<file path="config.mk">
export PLATFORM = ihp-sg13g2
export DESIGN_NAME = mips_cpu_avalon_master
export DESIGN_NICKNAME = d
export VERILOG_FILES = /design/src/rtl/mips_cpu_bus_pkg.sv /design/src/rtl/mips_cpu_bus_lane_align.sv /design/src/rtl/mips_cpu_avalon_master.sv
export SDC_FILE = /design/constraint.sdc
export NUM_CORES = 1
export LEC_CHECK = 0
export ABC_AREA = 1
export BUFFER_PORTS_ARGS = -buffer_cell sg13g2_buf_1
export CORE_ASPECT_RATIO = 1.75
export CORE_MARGIN = 22
export CORE_UTILIZATION = 56
export CTS_CLUSTER_DIAMETER = 200
export DETAILED_ROUTE_END_ITERATION = 8
export PLACE_DENSITY = 0.86
export SYNTH_ARGS = -nofsm -noshare
export SYNTH_HDL_FRONTEND = slang
export SYNTH_SLANG_ARGS = --single-unit
</file>
<file path="constraint.sdc">
create_clock -name clk -period 3.3 [get_ports clk]
set_input_delay 0 -clock clk [delete_from_list [all_inputs] [get_ports clk]]
set_output_delay 0 -clock clk [all_outputs]
set_load 0.01 [all_outputs]
</file>
<file path="src/rtl/mips_cpu_bus_pkg.sv">
// rtl/mips_cpu_bus_pkg.sv - shared types and helpers for the CPU Avalon bus path
package mips_cpu_bus_pkg;

   typedef enum logic [1:0] {
      SIZE_BYTE = 2'b00,
      SIZE_HALF = 2'b01,
      SIZE_WORD = 2'b10
   } size_e;

   typedef enum logic [1:0] {
      IDLE,
      BUS,
      ERR,
      RESP
   } state_e;

   // Size 2'b11 is never legal; half and word must sit on their natural boundary.
   function automatic logic is_aligned(input logic [1:0] size, input logic [1:0] off);
      case (size)
         SIZE_BYTE: is_aligned = 1'b1;
         SIZE_HALF: is_aligned = ~off[0];
         SIZE_WORD: is_aligned = (off == 2'b00);
         default:   is_aligned = 1'b0;
      endcase
   endfunction

endpackage

</file>
<file path="src/rtl/mips_cpu_bus_lane_align.sv">
// rtl/mips_cpu_bus_lane_align.sv - byte-lane enables, store shifting and load extension
module mips_cpu_bus_lane_align
   import mips_cpu_bus_pkg::*;
(
   input  logic [1:0]  size,
   input  logic [1:0]  off,
   input  logic        sgn,
   input  logic [31:0] wdata,
   input  logic [31:0] rdata,
   output logic [3:0]  byteenable,
   output logic [31:0] wdata_lane,
   output logic [31:0] rdata_ext
);

   logic [31:0] rdata_shift;

   assign rdata_shift = rdata >> {off, 3'b000};
   assign wdata_lane  = wdata << {off, 3'b000};

   always_comb begin
      byteenable = 4'b0000;
      rdata_ext  = 32'h0;
      case (size)
         SIZE_BYTE: begin
            byteenable = 4'b0001 << off;
            rdata_ext  = {{24{sgn & rdata_shift[7]}}, rdata_shift[7:0]};
         end
         SIZE_HALF: begin
            byteenable = 4'b0011 << off;
            rdata_ext  = {{16{sgn & rdata_shift[15]}}, rdata_shift[15:0]};
         end
         SIZE_WORD: begin
            byteenable = 4'b1111;
            rdata_ext  = rdata;
         end
         default: begin
            byteenable = 4'b0000;
            rdata_ext  = 32'h0;
         end
      endcase
   end

endmodule

</file>
<file path="src/rtl/mips_cpu_avalon_master.sv">
// rtl/mips_cpu_avalon_master.sv - single-outstanding Avalon-MM initiator for core loads/stores
module mips_cpu_avalon_master #(
   parameter int STALL_LIMIT = 64
) (
   input  logic        clk,
   input  logic        reset,
   input  logic        req_valid,
   output logic        req_ready,
   input  logic        req_write,
   input  logic [1:0]  req_size,
   input  logic        req_signed,
   input  logic [31:0] req_addr,
   input  logic [31:0] req_wdata,
   output logic        resp_valid,
   output logic        resp_err,
   output logic [31:0] resp_rdata,
   output logic [31:0] address,
   output logic [3:0]  byteenable,
   output logic        read,
   output logic        write,
   output logic [31:0] writedata,
   input  logic        waitrequest,
   input  logic [31:0] readdata,
   output logic        stall_timeout
);
   import mips_cpu_bus_pkg::*;

   localparam int CW = $clog2(STALL_LIMIT + 1);

   state_e        state, state_next;
   logic [CW-1:0] wait_cnt, wait_cnt_d;
   logic [1:0]    off_q, off_d, size_q, size_d;
   logic          sgn_q, sgn_d;
   logic [31:0]   address_d, writedata_d, resp_rdata_d;
   logic [3:0]    byteenable_d;
   logic          read_d, write_d, resp_valid_d, resp_err_d, stall_d;

   logic [1:0]    la_size, la_off;
   logic          la_sgn;
   logic [3:0]    la_be;
   logic [31:0]   la_wdata, la_rdata;

   assign req_ready = (state == IDLE);

   // One aligner serves both phases: request fields while idle, latched fields afterwards.
   assign la_size = (state == IDLE) ? req_size       : size_q;
   assign la_off  = (state == IDLE) ? req_addr[1:0]  : off_q;
   assign la_sgn  = (state == IDLE) ? req_signed     : sgn_q;

   mips_cpu_bus_lane_align u_align (
      .size       (la_size),
      .off        (la_off),
      .sgn        (la_sgn),
      .wdata      (req_wdata),
      .rdata      (readdata),
      .byteenable (la_be),
      .wdata_lane (la_wdata),
      .rdata_ext  (la_rdata)
   );

   always_comb begin
      state_next   = state;
      wait_cnt_d   = wait_cnt;
      off_d        = off_q;
      size_d       = size_q;
      sgn_d        = sgn_q;
      address_d    = address;
      byteenable_d = byteenable;
      writedata_d  = writedata;
      read_d       = read;
      write_d      = write;
      resp_valid_d = resp_valid;
      resp_err_d   = resp_err;
      resp_rdata_d = resp_rdata;
      stall_d      = stall_timeout;
      case (state)
         IDLE: begin
            if (req_valid) begin
               if (!is_aligned(req_size, req_addr[1:0])) begin
                  state_next = ERR;
               end else begin
                  address_d    = {req_addr[31:2], 2'b00};
                  byteenable_d = la_be;
                  writedata_d  = la_wdata;
                  read_d       = ~req_write;
                  write_d      = req_write;
                  off_d        = req_addr[1:0];
                  size_d       = req_size;
                  sgn_d        = req_signed;
                  state_next   = BUS;
               end
            end
         end
         BUS: begin
            if (waitrequest) begin
               if (wait_cnt != CW'(STALL_LIMIT))
                  wait_cnt_d = wait_cnt + CW'(1);
               if (wait_cnt >= CW'(STALL_LIMIT - 1))
                  stall_d = 1'b1;
            end else begin
               read_d       = 1'b0;
               write_d      = 1'b0;
               wait_cnt_d   = '0;
               resp_valid_d = 1'b1;
               resp_err_d   = 1'b0;
               resp_rdata_d = read ? la_rdata : 32'h0;
               state_next   = RESP;
            end
         end
         ERR: begin
            resp_valid_d = 1'b1;
            resp_err_d   = 1'b1;
            resp_rdata_d = 32'h0;
            state_next   = RESP;
         end
         RESP: begin
            resp_valid_d = 1'b0;
            resp_err_d   = 1'b0;
            state_next   = IDLE;
         end
         default: state_next = IDLE;
      endcase
   end

   always_ff @(posedge clk or posedge reset) begin
      if (reset) begin
         state         <= IDLE;
         wait_cnt      <= '0;
         off_q         <= 2'b00;
         size_q        <= 2'b00;
         sgn_q         <= 1'b0;
         address       <= 32'h0;
         byteenable    <= 4'b0000;
         writedata     <= 32'h0;
         read          <= 1'b0;
         write         <= 1'b0;
         resp_valid    <= 1'b0;
         resp_err      <= 1'b0;
         resp_rdata    <= 32'h0;
         stall_timeout <= 1'b0;
      end else begin
         state         <= state_next;
         wait_cnt      <= wait_cnt_d;
         off_q         <= off_d;
         size_q        <= size_d;
         sgn_q         <= sgn_d;
         address       <= address_d;
         byteenable    <= byteenable_d;
         writedata     <= writedata_d;
         read          <= read_d;
         write         <= write_d;
         resp_valid    <= resp_valid_d;
         resp_err      <= resp_err_d;
         resp_rdata    <= resp_rdata_d;
         stall_timeout <= stall_d;
      end
   end

endmodule
</file>
==> impl_results.md, run 1 <==
* Slew HR at a little over four fifths
* Hold Vio Cnt, Final at 0
* First-pass GRT wire length at 54.27 mm
* Root Driver: buf_8
* Hold Path Class: primary input to flop
* Remaining antenna violation count at 0
* Crit-path slowest cell: dlygate4sd3_1
* Max-fanout violation count at 1
* Tot GR Track Use at around 15%
* Post-synth cell types at 28
* Average cell area after synthesis at 16.09 µm²
* YS warnings at 1
* Die Ht at 225.1 µm
* Max VDD drop at 8.741 mV
* Most frequent cells in the layout: 271 x buf_1, 167 x nand2_1, 119 x dlygate4sd3_1
* Layout cell share with drive strength beyond 1 at 6.109%
* Sequential share of the synthesized area at between 50% and 60%
* Period utilisation layout at between 70% and 80%
* Clock slew at reported path FFs at 0.03 ns
* Area growth syn-to-layout at 48.42%
* Synthesized cell area at 10490 µm²
* Row count at 47
* Post-CTS sizing at 0
* Dpl hpwl at 21.94 mm
* Clock latency on the worst-skew pair at between 0.3 and 0.4 ns
* Setup TNS at 0 ns
* CTS Sinks at between 100 and 150
* Commonest non-fill, non-tap cell in the layout: buf_1
* Dominant synthesized flop cell: dfrbpq_1
* Quantity of I/O buffers inserted on ports at ~210
* Synth area leaders: dfrbpq_1 55%, nand2_1 12%, mux2_1 5.4%
* Die ar. at 33190 µm²
* Die span in x at 147.5 µm
* Largest net degree at the start of global routing at 17
* Violated checks: fanout limit
* Initial Utilization at ~57%
* Cells after Synth at 652
* Critical-path maximum fanout at 8
* Routability Congestion at 0.6043
* Initial antenna violation count at 0
* Worst-Margin Slew at 0.3882 ns
* # IOs at 210
* Overflow after GRT at 0
* CTS H-tree lvls at 5
* DR DRC count at 0
* Detailed-route wire length at 37.20 mm
* Leading area contributor after synthesis: dfrbpq_1
* Crit path time final at 2.381 ns
* Fin nets at 1159
* Power Density at between 400 and 500 nW/µm²
* Post-DR wirelength/cell at 34.96 µm
* Core area at 18330 µm²
* Placed Instances at 885
* Vias per cell at 6.648
* Max clock buf depth at 3
* Outcome: finished with violations
* Unrepaired setup endpoints after global routing: false
* CP endpoint kind: flop
* Final setup vio count at 0
* Worst path arrival time at 2.61 ns
* TritonCTS clock tree: built
* Post-CTS setup buffer count at 0
* CP startpoint kind: flop
* Inserted Clock Buffers at roughly 50
* Hold buffer count at cts at 119
* Fmax achieved at 420.1 MHz
* Share of the synthesized area in the top cell type at between 50% and 60%
* Max-slew violations at 0
* WP data required at 3.53 ns
* Tapcells at 0
* Vias in the first global route at 6697
* Crit-path cells: nor2_2 -> nor2b_1 -> nor2_2 -> buf_1 -> nand2b_1 -> nand3_1 -> nand2_1 -> nand3_1 -> buf_1 -> buf_1 -> nand3_1 -> dlygate4sd3_1 -> nand2_1 -> nand2_1
* Leak at 344.6 nW
* Drt first pass iters at 4
* Starting DRT DRC Count at 663
* Fin Clk Skew at 0.01389 ns
* Flops & latches, synth at 117
* Layout Cells excl Fill at approximately 1100
* Max Cap Viol at 0
* CP Class: flop to flop
* Vias at 7073
* CP peak stage delay at roughly 0.42 ns
* Antenna diode count at 0
-- Yosys cell counts (5+ instances only) --
library cell / number
buf_2: 5
a221oi_1: 8
o21ai_1: 55
inv_1: 55
nor2_1: 31
nand2b_1: 15
nand3_1: 43
dfrbpq_1: 117
a22oi_1: 35
nor2b_1: 5
nand2_1: 167
buf_1: 24
buf_4: 6
a21oi_1: 27
nand2_2: 5
mux2_1: 31
-- flip-flops by register name (all words and copies together), names as in the netlist --
signal and cells:
read 1, resp_valid 1, stall_timeout 1, writedata 32
sgn_q 1, write 1, byteenable 4, wait_cnt 7
state 2, resp_err 1, address 30, size_q 2
off_q 2, resp_rdata 32
-- worst max-delay path: cells and delay by family, from the launching register on --
kind                   cells  cell delay (ns)
and+or+nand+nor           10             0.98
buffers and inverters      4             1.04
DFF                        1             0.22
-- kinds of logic (layout without fill, tap and decap cells) --
group                  count (synthesis)  in the layout  synth area share [%]
and+or+nand+nor                      275            275                 20.58
AOI/OAI and AO/OA                    128            128                 12.20
DFF                                  117            117                 54.63
buffers and inverters                100            511                 7.160
muxes                                 31             31                 5.361
other                                  1              2               0.06918
-- per-layer routing --
| metal | track usage (%) | vias up | wire [µm] |
|---|---|---|---|
| Metal5 | 0 | - | 25 |
| Metal4 | 4.448 | 10 | 5800 |
| Metal3 | 20.27 | 670 | 14760 |
| Metal2 | 38.73 | 3315 | 16620 |
| Metal1 | - | 3078 | - |
-- power by group --
part / switching, W / total, W / internal, W
logic: 0.00130 / 0.00221 / 0.000909
registers: 0.000187 / 0.00273 / 0.00255
clock network: 0.000598 / 0.00204 / 0.00144
total: 0.00208 / 0.00699 / 0.00490
-- path summary, 6_finish.rpt --
| path | startpoint | end | slack [ns] | cells after the start |
|---|---|---|---|---|
| hold reg to reg | stall_timeout$_DFFE_PP0P_ | stall_timeout$_DFFE_PP0P_ | 0.28 | 1 |
| hold / removal | readdata[28] | resp_rdata[28]$_DFFE_PP0P_ | 0.12 | 5 |
| max in group asynchronous | reset | resp_rdata[14]$_DFFE_PP0P_ | 1.93 | 7 |
| setup / recovery | state[1]$_DFFE_PP0P_ | resp_rdata[12]$_DFFE_PP0P_ | 0.92 | 14 |
| setup reg to reg | state[1]$_DFFE_PP0P_ | resp_rdata[12]$_DFFE_PP0P_ | 0.92 | 14 |
| min in group asynchronous | reset | address[5]$_DFFE_PP0P_ | 0.36 | 3 |
-- layout make-up --
cell class              count  area, µm²
fillers                   539       2762
clock buffers              49       1504
flip-flops and latches    117       5732
repair buffers            390       3910
clock inverters            11      59.88
inverters                  61      350.2
tie cells                   2      14.52
multi-input cells         434       4003
-- stage by stage --
stage / instance area, µm² / hold slack (ns) / setup slack (ns) / util, % / total power [W]
3_5_place_dp: 12070 / 0.1771 / 1.500 / 65.81 / 0.004415
4_1_cts: 15570 / 0.02437 / 1.135 / 84.94 / 0.006758
3_3_place_gp: 12070 / 0.1674 / 1.608 / 65.81 / 0.004370
6_report: 15570 / 0.1168 / 0.9194 / 84.94 / 0.006985
2_1_floorplan: 10500 / 0.08181 / 1.087 / - / 0.003851
5_1_grt: 15570 / 0.1235 / 0.7709 / 84.94 / 0.007257
Note: power is estimated with default switching activity, not from simulation.
==> inputs of run 2 (changes only) <==
--- a/config.mk
+++ b/config.mk
@@ -9,10 +9,10 @@
 export BUFFER_PORTS_ARGS = -buffer_cell sg13g2_buf_1
 export CORE_ASPECT_RATIO = 1.75
 export CORE_MARGIN = 22
-export CORE_UTILIZATION = 56
+export CORE_UTILIZATION = 52
 export CTS_CLUSTER_DIAMETER = 200
 export DETAILED_ROUTE_END_ITERATION = 8
-export PLACE_DENSITY = 0.86
+export PLACE_DENSITY = 0.8
 export SYNTH_ARGS = -nofsm -noshare
 export SYNTH_HDL_FRONTEND = slang
 export SYNTH_SLANG_ARGS = --single-unit
==> constraint.sdc (replaced) <==
create_clock -name clk -period 2.4 [get_ports clk]
set_input_delay 0 -clock clk [delete_from_list [all_inputs] [get_ports clk]]
set_output_delay 0 -clock clk [all_outputs]
set_load 0.01 [all_outputs]
==> impl_results.md, run 2 (same netlist as run 1, synthesis figures left out) <==
* WP data required at 2.63 ns (was 3.53 ns)
* Remaining antenna violation count at 0 (unchanged)
* Tapcells at 0 (unchanged)
* Crit path time final at 2.168 ns (was 2.381 ns)
* Max clock buf depth at 3 (unchanged)
* Fin Clk Skew at 0.01204 ns (was 0.01389 ns)
* Power Density at 603.0 nW/µm² (was 448.6 nW/µm²)
* Vias at 6622 (was 7073)
* Die Ht at 231.9 µm (was 225.1 µm)
* Layout cell share with drive strength beyond 1 at 6.321% (was 6.109%)
* Max Cap Viol at 0 (unchanged)
* Initial Utilization at 52.92% (was 57.23%)
* Quantity of I/O buffers inserted on ports at 207 (unchanged)
* Metal3 GRT Util at 18.12% (was 20.27%)
* Die span in x at 151.4 µm (was 147.5 µm)
* Outcome: finished with violations (unchanged)
* First-pass GRT wire length at 50.08 mm (was 54.27 mm)
* Period utilisation layout at 90.33% (was 72.14%)
* Top delay family on crit path: buffers and inverters (unchanged)
* CP peak stage delay at 0.41 ns (was 0.42 ns)
* GR Util Metal4 at 2.770% (was 4.448%)
* Setup TNS at 0 ns (unchanged)
* CP Class: flop to flop (unchanged)
* Vias in the first global route at 6443 (was 6697)
* Leak at 423.8 nW (was 344.6 nW)
* Die ar. at 35110 µm² (was 33190 µm²)
* Drt first pass iters at 5 (was 4)
* Routability Congestion at 0.6203 (was 0.6043)
* Crit-path cells: nor2_2 -> buf_1 -> nor2b_1 -> nor2_2 -> buf_1 -> buf_1 -> nand2_1 -> o21ai_1 -> nor2_1 -> a221oi_1 -> dlygate4sd3_1 -> a21oi_1 (was nor2_2 -> nor2b_1 -> nor2_2 -> buf_1 -> nand2b_1 -> nand3_1 -> nand2_1 -> nand3_1 -> buf_1 -> buf_1 -> nand3_1 -> dlygate4sd3_1 -> nand2_1 -> nand2_1)
* CTS H-tree lvls at 5 (unchanged)
* Root Driver: buf_8 (unchanged)
* CTS Sinks at 117 (unchanged)
* Starting DRT DRC Count at 526 (was 663)
* Post-CTS setup buffer count at 0 (unchanged)
* Unrepaired setup endpoints after global routing: false (unchanged)
* Dpl hpwl at 22.17 mm (was 21.94 mm)
* Worst path arrival time at 2.40 ns (was 2.61 ns)
* Commonest non-fill, non-tap cell in the layout: buf_1 (unchanged)
* TritonCTS clock tree: built (unchanged)
* Max VDD drop at 8.558 mV (was 8.741 mV)
* Inserted Clock Buffers at 49 (unchanged)
* Clock latency on the worst-skew pair at 0.37 ns (about the same)
* Crit-path slowest cell: dlygate4sd3_1 (unchanged)
* Violated checks: fanout limit (unchanged)
* Gr busiest metal: Metal2 (unchanged)
* Clock slew at reported path FFs at 0.02 ns (was 0.03 ns)
* Area growth syn-to-layout at 47.83% (was 48.42%)
* DR DRC count at 0 (unchanged)
* Max-fanout violation count at 1 (unchanged)
* Worst path bufs/invs at 4 (unchanged)
* Vias per cell at 6.247 (was 6.648)
* Final setup vio count at 0 (unchanged)
* CP startpoint kind: flop (unchanged)
* Post-DR wirelength/cell at 32.24 µm (was 34.96 µm)
* Slew HR at 86.75% (was 84.52%)
* GR Util Metal2 at 33.68% (was 38.73%)
* Filler cells at 732 (was 539)
* Overflow after GRT at 0 (unchanged)
* Hold Path Class: primary input to flop (unchanged)
* Most frequent cells in the layout: 269 x buf_1, 167 x nand2_1, 117 x dfrbpq_1 (was 271 x buf_1, 167 x nand2_1, 119 x dlygate4sd3_1)
* Row count at 49 (was 47)
* Hold Vio Cnt, Final at 0 (unchanged)
* Detailed-route wire length at 34.17 mm (was 37.20 mm)
* Total power at 0.009353 W (was 0.006985 W)
* Fmax achieved at 461.3 MHz (was 420.1 MHz)
* Most frequent CP cell: buf_1
* Max-slew violations at 0 (unchanged)
* Fin nets at 1155 (was 1159)
* Worst-Margin Slew at 0.3323 ns (was 0.3882 ns)
* Antenna diode count at 0 (unchanged)
* Tot GR Track Use at 13.06% (was 15.20%)
* Initial antenna violation count at 0 (unchanged)
* Largest regs: resp_rdata: 32 flops, writedata: 32 flops, address: 30 flops (unchanged)
* CP endpoint kind: flop (unchanged)
* Largest net degree at the start of global routing at 17 (unchanged)
* Critical-path maximum fanout at 8 (unchanged)
* Core area at 19830 µm² (was 18330 µm²)
* # IOs at 210 (unchanged)
## run 2: final timing paths
path,cells after the start,slack (ns),from,to
max,12,0.23,state[1]$_DFFE_PP0P_,writedata[30]$_DFFE_PP0P_
min in group asynchronous,3,0.40,reset,writedata[13]$_DFFE_PP0P_
min,3,0.16,req_write,read$_DFFE_PP0P_
min reg2reg,1,0.28,stall_timeout$_DFFE_PP0P_,stall_timeout$_DFFE_PP0P_
max in group asynchronous,6,1.30,reset,off_q[1]$_DFFE_PP0P_
max reg2reg,12,0.23,state[1]$_DFFE_PP0P_,writedata[30]$_DFFE_PP0P_
## run 2: final cells by class
| type | instances | area [µm²] | share of cell area [%] |
|---|---|---|---|
| repair buffers | 386 | 3848 | 24.81 |
| clock buffers | 49 | 1504 | 9.697 |
| inverters | 61 | 350.2 | 2.258 |
| multi-input cells | 434 | 4003 | 25.80 |
| clock inverters | 11 | 59.88 | 0.3860 |
| flip-flops and latches | 117 | 5732 | 36.95 |
| tie cells | 2 | 14.52 | 0.09358 |
## run 2: routing by layer
layer	wire length (µm)	part of all wire, %
Metal5	14	0.041
Metal3	14060	41
Metal4	3590	11
Metal2	16510	48
## run 2: worst reg2reg max path, stage delays in order (launching register included)
cell and delay [ns]:
dfrbpq_1 0.22, nor2_2 0.13, buf_1 0.18, nor2b_1 0.08
nor2_2 0.18, buf_1 0.22, buf_1 0.21, nand2_1 0.09
o21ai_1 0.09, nor2_1 0.08, a221oi_1 0.10, dlygate4sd3_1 0.41
a21oi_1 0.06
## run 2: through the flow
stage          instances  area, µm²  utilization (%)  hold slack (ns)  worst slack, ns
2_1_floorplan        653      10500                -          0.08181           0.1867
3_3_place_gp         885      12070            60.88           0.1620           0.7016
3_5_place_dp         885      12070            60.88           0.1619           0.6590
4_1_cts             1060      15510            78.24           0.1529           0.3909
5_1_grt             1060      15510            78.24           0.1715           0.1412
6_report            1060      15510            78.24           0.1623           0.2320
## run 2: timing repair
action / in CTS / in global routing
hold buffers: 115 / 0
gates resized for setup: 0 / 0
endpoints found under the hold margin: 110 / 0
## run 2: report_power, final
| group | total (W) | switching, W | internal [W] |
|---|---|---|---|
| Combinational | 0.00280 | 0.00163 | 0.00117 |
| Clock | 0.00279 | 0.000808 | 0.00199 |
| Sequential | 0.00376 | 0.000254 | 0.00350 |
| Total | 0.00935 | 0.00269 | 0.00666 |
==> inputs of run 3 (changes only) <==
--- a/config.mk
+++ b/config.mk
@@ -6,13 +6,13 @@
 export NUM_CORES = 1
 export LEC_CHECK = 0
 export ABC_AREA = 1
-export BUFFER_PORTS_ARGS = -buffer_cell sg13g2_buf_1
 export CORE_ASPECT_RATIO = 1.75
 export CORE_MARGIN = 22
-export CORE_UTILIZATION = 52
+export CORE_UTILIZATION = 61
 export CTS_CLUSTER_DIAMETER = 200
 export DETAILED_ROUTE_END_ITERATION = 8
-export PLACE_DENSITY = 0.8
+export DONT_BUFFER_PORTS = 1
+export PLACE_DENSITY = 0.81
 export SYNTH_ARGS = -nofsm -noshare
 export SYNTH_HDL_FRONTEND = slang
 export SYNTH_SLANG_ARGS = --single-unit
==> impl_results.md, run 3 (same netlist as run 1, synthesis figures left out) <==
* Crit-path slowest cell: dlygate4sd3_1 (unchanged)
* CTS Sinks at 117 (unchanged)
* Min-Delay Path Depth at 5 (was 3)
* Setup TNS at 0 ns (unchanged)
* Largest net degree at the start of global routing at 17 (unchanged)
* Tapcells at 0 (unchanged)
* Final setup vio count at 0 (unchanged)
* Fmax achieved at 448.5 MHz (was 461.3 MHz)
* CP Class: flop to flop (unchanged)
* Max Cap Viol at 0 (unchanged)
* Gr busiest metal: Metal2 (unchanged)
* First-pass GRT wire length at 48.02 mm (was 50.08 mm)
* Overflow after GRT at 0 (unchanged)
* Reg area at 5732 µm² (unchanged)
* Slew HR at 84.88% (was 86.75%)
* Max VDD drop at 7.319 mV (was 8.558 mV)
* Commonest non-fill, non-tap cell in the layout: nand2_1 (was buf_1)
* WHS at 0.02135 ns (was 0.1623 ns)
* TritonCTS clock tree: built (unchanged)
* Clock slew at reported path FFs at 0.02 ns (about the same)
* Remaining antenna violation count at 0 (unchanged)
* Hold Vio Cnt, Final at 0 (unchanged)
* Core area at 16820 µm² (was 19830 µm²)
* Worst-Margin Slew at 0.3791 ns (was 0.3323 ns)
* Fin nets at 961 (was 1155)
* Die span in x at 143.1 µm (was 151.4 µm)
* Top delay family on crit path: buffers and inverters (unchanged)
* Outcome: finished with violations (unchanged)
* Most frequent CP cell: nand2_1 (was buf_1)
* Quantity of I/O buffers inserted on ports at 0 (was 207)
* Multi-input logic area at 4003 µm² (unchanged)
* Crit. path cell count at 13 (was 12)
* Critical-path maximum fanout at 8 (unchanged)
* Power Density at 663.2 nW/µm² (was 603.0 nW/µm²)
* Worst r2r path cells at 13 (was 12)
* Initial antenna violation count at 0 (unchanged)
* Crit-path cells: nor2_2 -> buf_2 -> nor2b_1 -> nor2_2 -> buf_1 -> buf_1 -> nand2_1 -> o21ai_1 -> a22oi_1 -> o21ai_1 -> dlygate4sd3_1 -> nand2_1 -> nand2_1 (was nor2_2 -> buf_1 -> nor2b_1 -> nor2_2 -> buf_1 -> buf_1 -> nand2_1 -> o21ai_1 -> nor2_1 -> a221oi_1 -> dlygate4sd3_1 -> a21oi_1)
* Largest regs: resp_rdata: 32 flops, writedata: 32 flops, address: 30 flops (unchanged)
* Unrepaired setup endpoints after global routing: false (unchanged)
* Placed Instances at 677 (was 885)
* Initial Utilization at 62.38% (was 52.92%)
* Area growth syn-to-layout at 35.55% (was 47.83%)
* Period utilisation layout at 92.89% (was 90.33%)
* Die ar. at 31130 µm² (was 35110 µm²)
* Violated checks: fanout limit (unchanged)
* Row count at 45 (was 49)
* Antenna diode count at 0 (unchanged)
* Vias at 6161 (was 6622)
* Vias in the first global route at 5817 (was 6443)
* Layout Cells excl Fill at 866 (was 1060)
* CP peak stage delay at 0.39 ns (was 0.41 ns)
* # IOs at 210 (unchanged)
* CP endpoint kind: flop (unchanged)
* Max-slew violations at 0 (unchanged)
* Dpl hpwl at 20.48 mm (was 22.17 mm)
* Tot GR Track Use at 14.48% (was 13.06%)
* Detailed-route wire length at 33.52 mm (was 34.17 mm)
* Vias per cell at 7.114 (was 6.247)
* Die Ht at 217.5 µm (was 231.9 µm)
* Root Driver: buf_8 (unchanged)
* Drt first pass iters at 5 (unchanged)
* Layout cell share with drive strength beyond 1 at 7.852% (was 6.321%)
* GR Util Metal4 at 3.123% (was 2.770%)
* CP startpoint kind: flop (unchanged)
* Hold Path Class: primary input to flop (unchanged)
* Clock latency on the worst-skew pair at 0.37 ns (about the same)
* Leak at 321.9 nW (was 423.8 nW)
* CTS H-tree lvls at 5 (unchanged)
* Max clock buf depth at 3 (unchanged)
* Crit path time final at 2.229 ns (was 2.168 ns)
* Worst path bufs/invs at 4 (unchanged)
* Metal3 GRT Util at 20.28% (was 18.12%)
* Post-DR wirelength/cell at 38.71 µm (was 32.24 µm)
* Most frequent cells in the layout: 167 x nand2_1, 128 x dlygate4sd3_1, 117 x dfrbpq_1 (was 269 x buf_1, 167 x nand2_1, 117 x dfrbpq_1)
* GR Util Metal2 at 36.52% (was 33.68%)
* WP data required at 2.65 ns (was 2.63 ns)
* Filler cells at 491 (was 732)
* Starting DRT DRC Count at 647 (was 526)
* Routability Congestion at 0.6295 (was 0.6203)
* Worst path arrival time at 2.48 ns (was 2.40 ns)
* Inserted Clock Buffers at 49 (unchanged)
* DR DRC count at 0 (unchanged)
* Max-fanout violation count at 1 (unchanged)
* Fin Clk Skew at 0.008758 ns (was 0.01204 ns)
## run 3: cell count changes in the layout (fill, tap and decap cells not counted)
cell / delta
buf_1: -208
dlygate4sd3_1: +13
buf_2: +1
## run 3: report_power, final
| group | internal [W] | switching, W | total (W) |
|---|---|---|---|
| logic | 0.00116 | 0.00143 | 0.00260 |
| registers | 0.00351 | 0.000505 | 0.00401 |
| clock network | 0.00199 | 0.000837 | 0.00282 |
| total | 0.00666 | 0.00277 | 0.00943 |
## run 3: repair_timing
action / 4_1_cts / 5_1_grt
hold buffers: 128 / 0
setup endpoints to repair: 0 / 3
resized for setup: 0 / 1
setup buffers: 0 / 1
endpoints found under the hold margin: 118 / 0
## run 3: cell type report
class / instances / share of cell area [%]
repair buffers: 192 / 18.00
clock inverters: 11 / 0.4210
clock buffers: 49 / 10.58
multi-input cells: 434 / 28.14
tie cells: 2 / 0.1021
flip-flops and latches: 117 / 40.30
inverters: 61 / 2.462
## run 3: final timing paths
kind	start	end	slack, ns
max in group asynchronous	reset	resp_rdata[14]$_DFFE_PP0P_	1.27
min	readdata[15]	resp_rdata[7]$_DFFE_PP0P_	0.02
min in group asynchronous	reset	address[17]$_DFFE_PP0P_	0.32
min reg2reg	size_q[1]$_DFFE_PP0P_	size_q[1]$_DFFE_PP0P_	0.30
max reg2reg	state[0]$_DFFE_PP0P_	resp_rdata[1]$_DFFE_PP0P_	0.17
max	state[0]$_DFFE_PP0P_	resp_rdata[1]$_DFFE_PP0P_	0.17
## run 3: tightest hold or removal path, delay by kind of cell
kind / cells / cell delay [ns]
and+or+nand+nor: 3 / 0.17
AOI/OAI and AO/OA: 2 / 0.15
## run 3: routing by layer
layer | wire, µm | share of wire (%)
Metal4 | 3951 | 12
Metal2 | 15470 | 46
Metal3 | 14070 | 42
Metal5 | 32 | 0.095
## run 3: through the flow
stage | total power [W] | utilization [%] | area (µm²) | worst slack, ns
finish | 0.009432 | 84.56 | 14220 | 0.1705
CTS | 0.009122 | 84.51 | 14210 | 0.1842
floorplan | 0.005295 | - | 10500 | 0.1867
detailed placement | 0.005800 | 62.78 | 10560 | 0.5122
global route | 0.009748 | 84.56 | 14220 | 0.02159
global placement | 0.005715 | 62.78 | 10560 | 0.5858
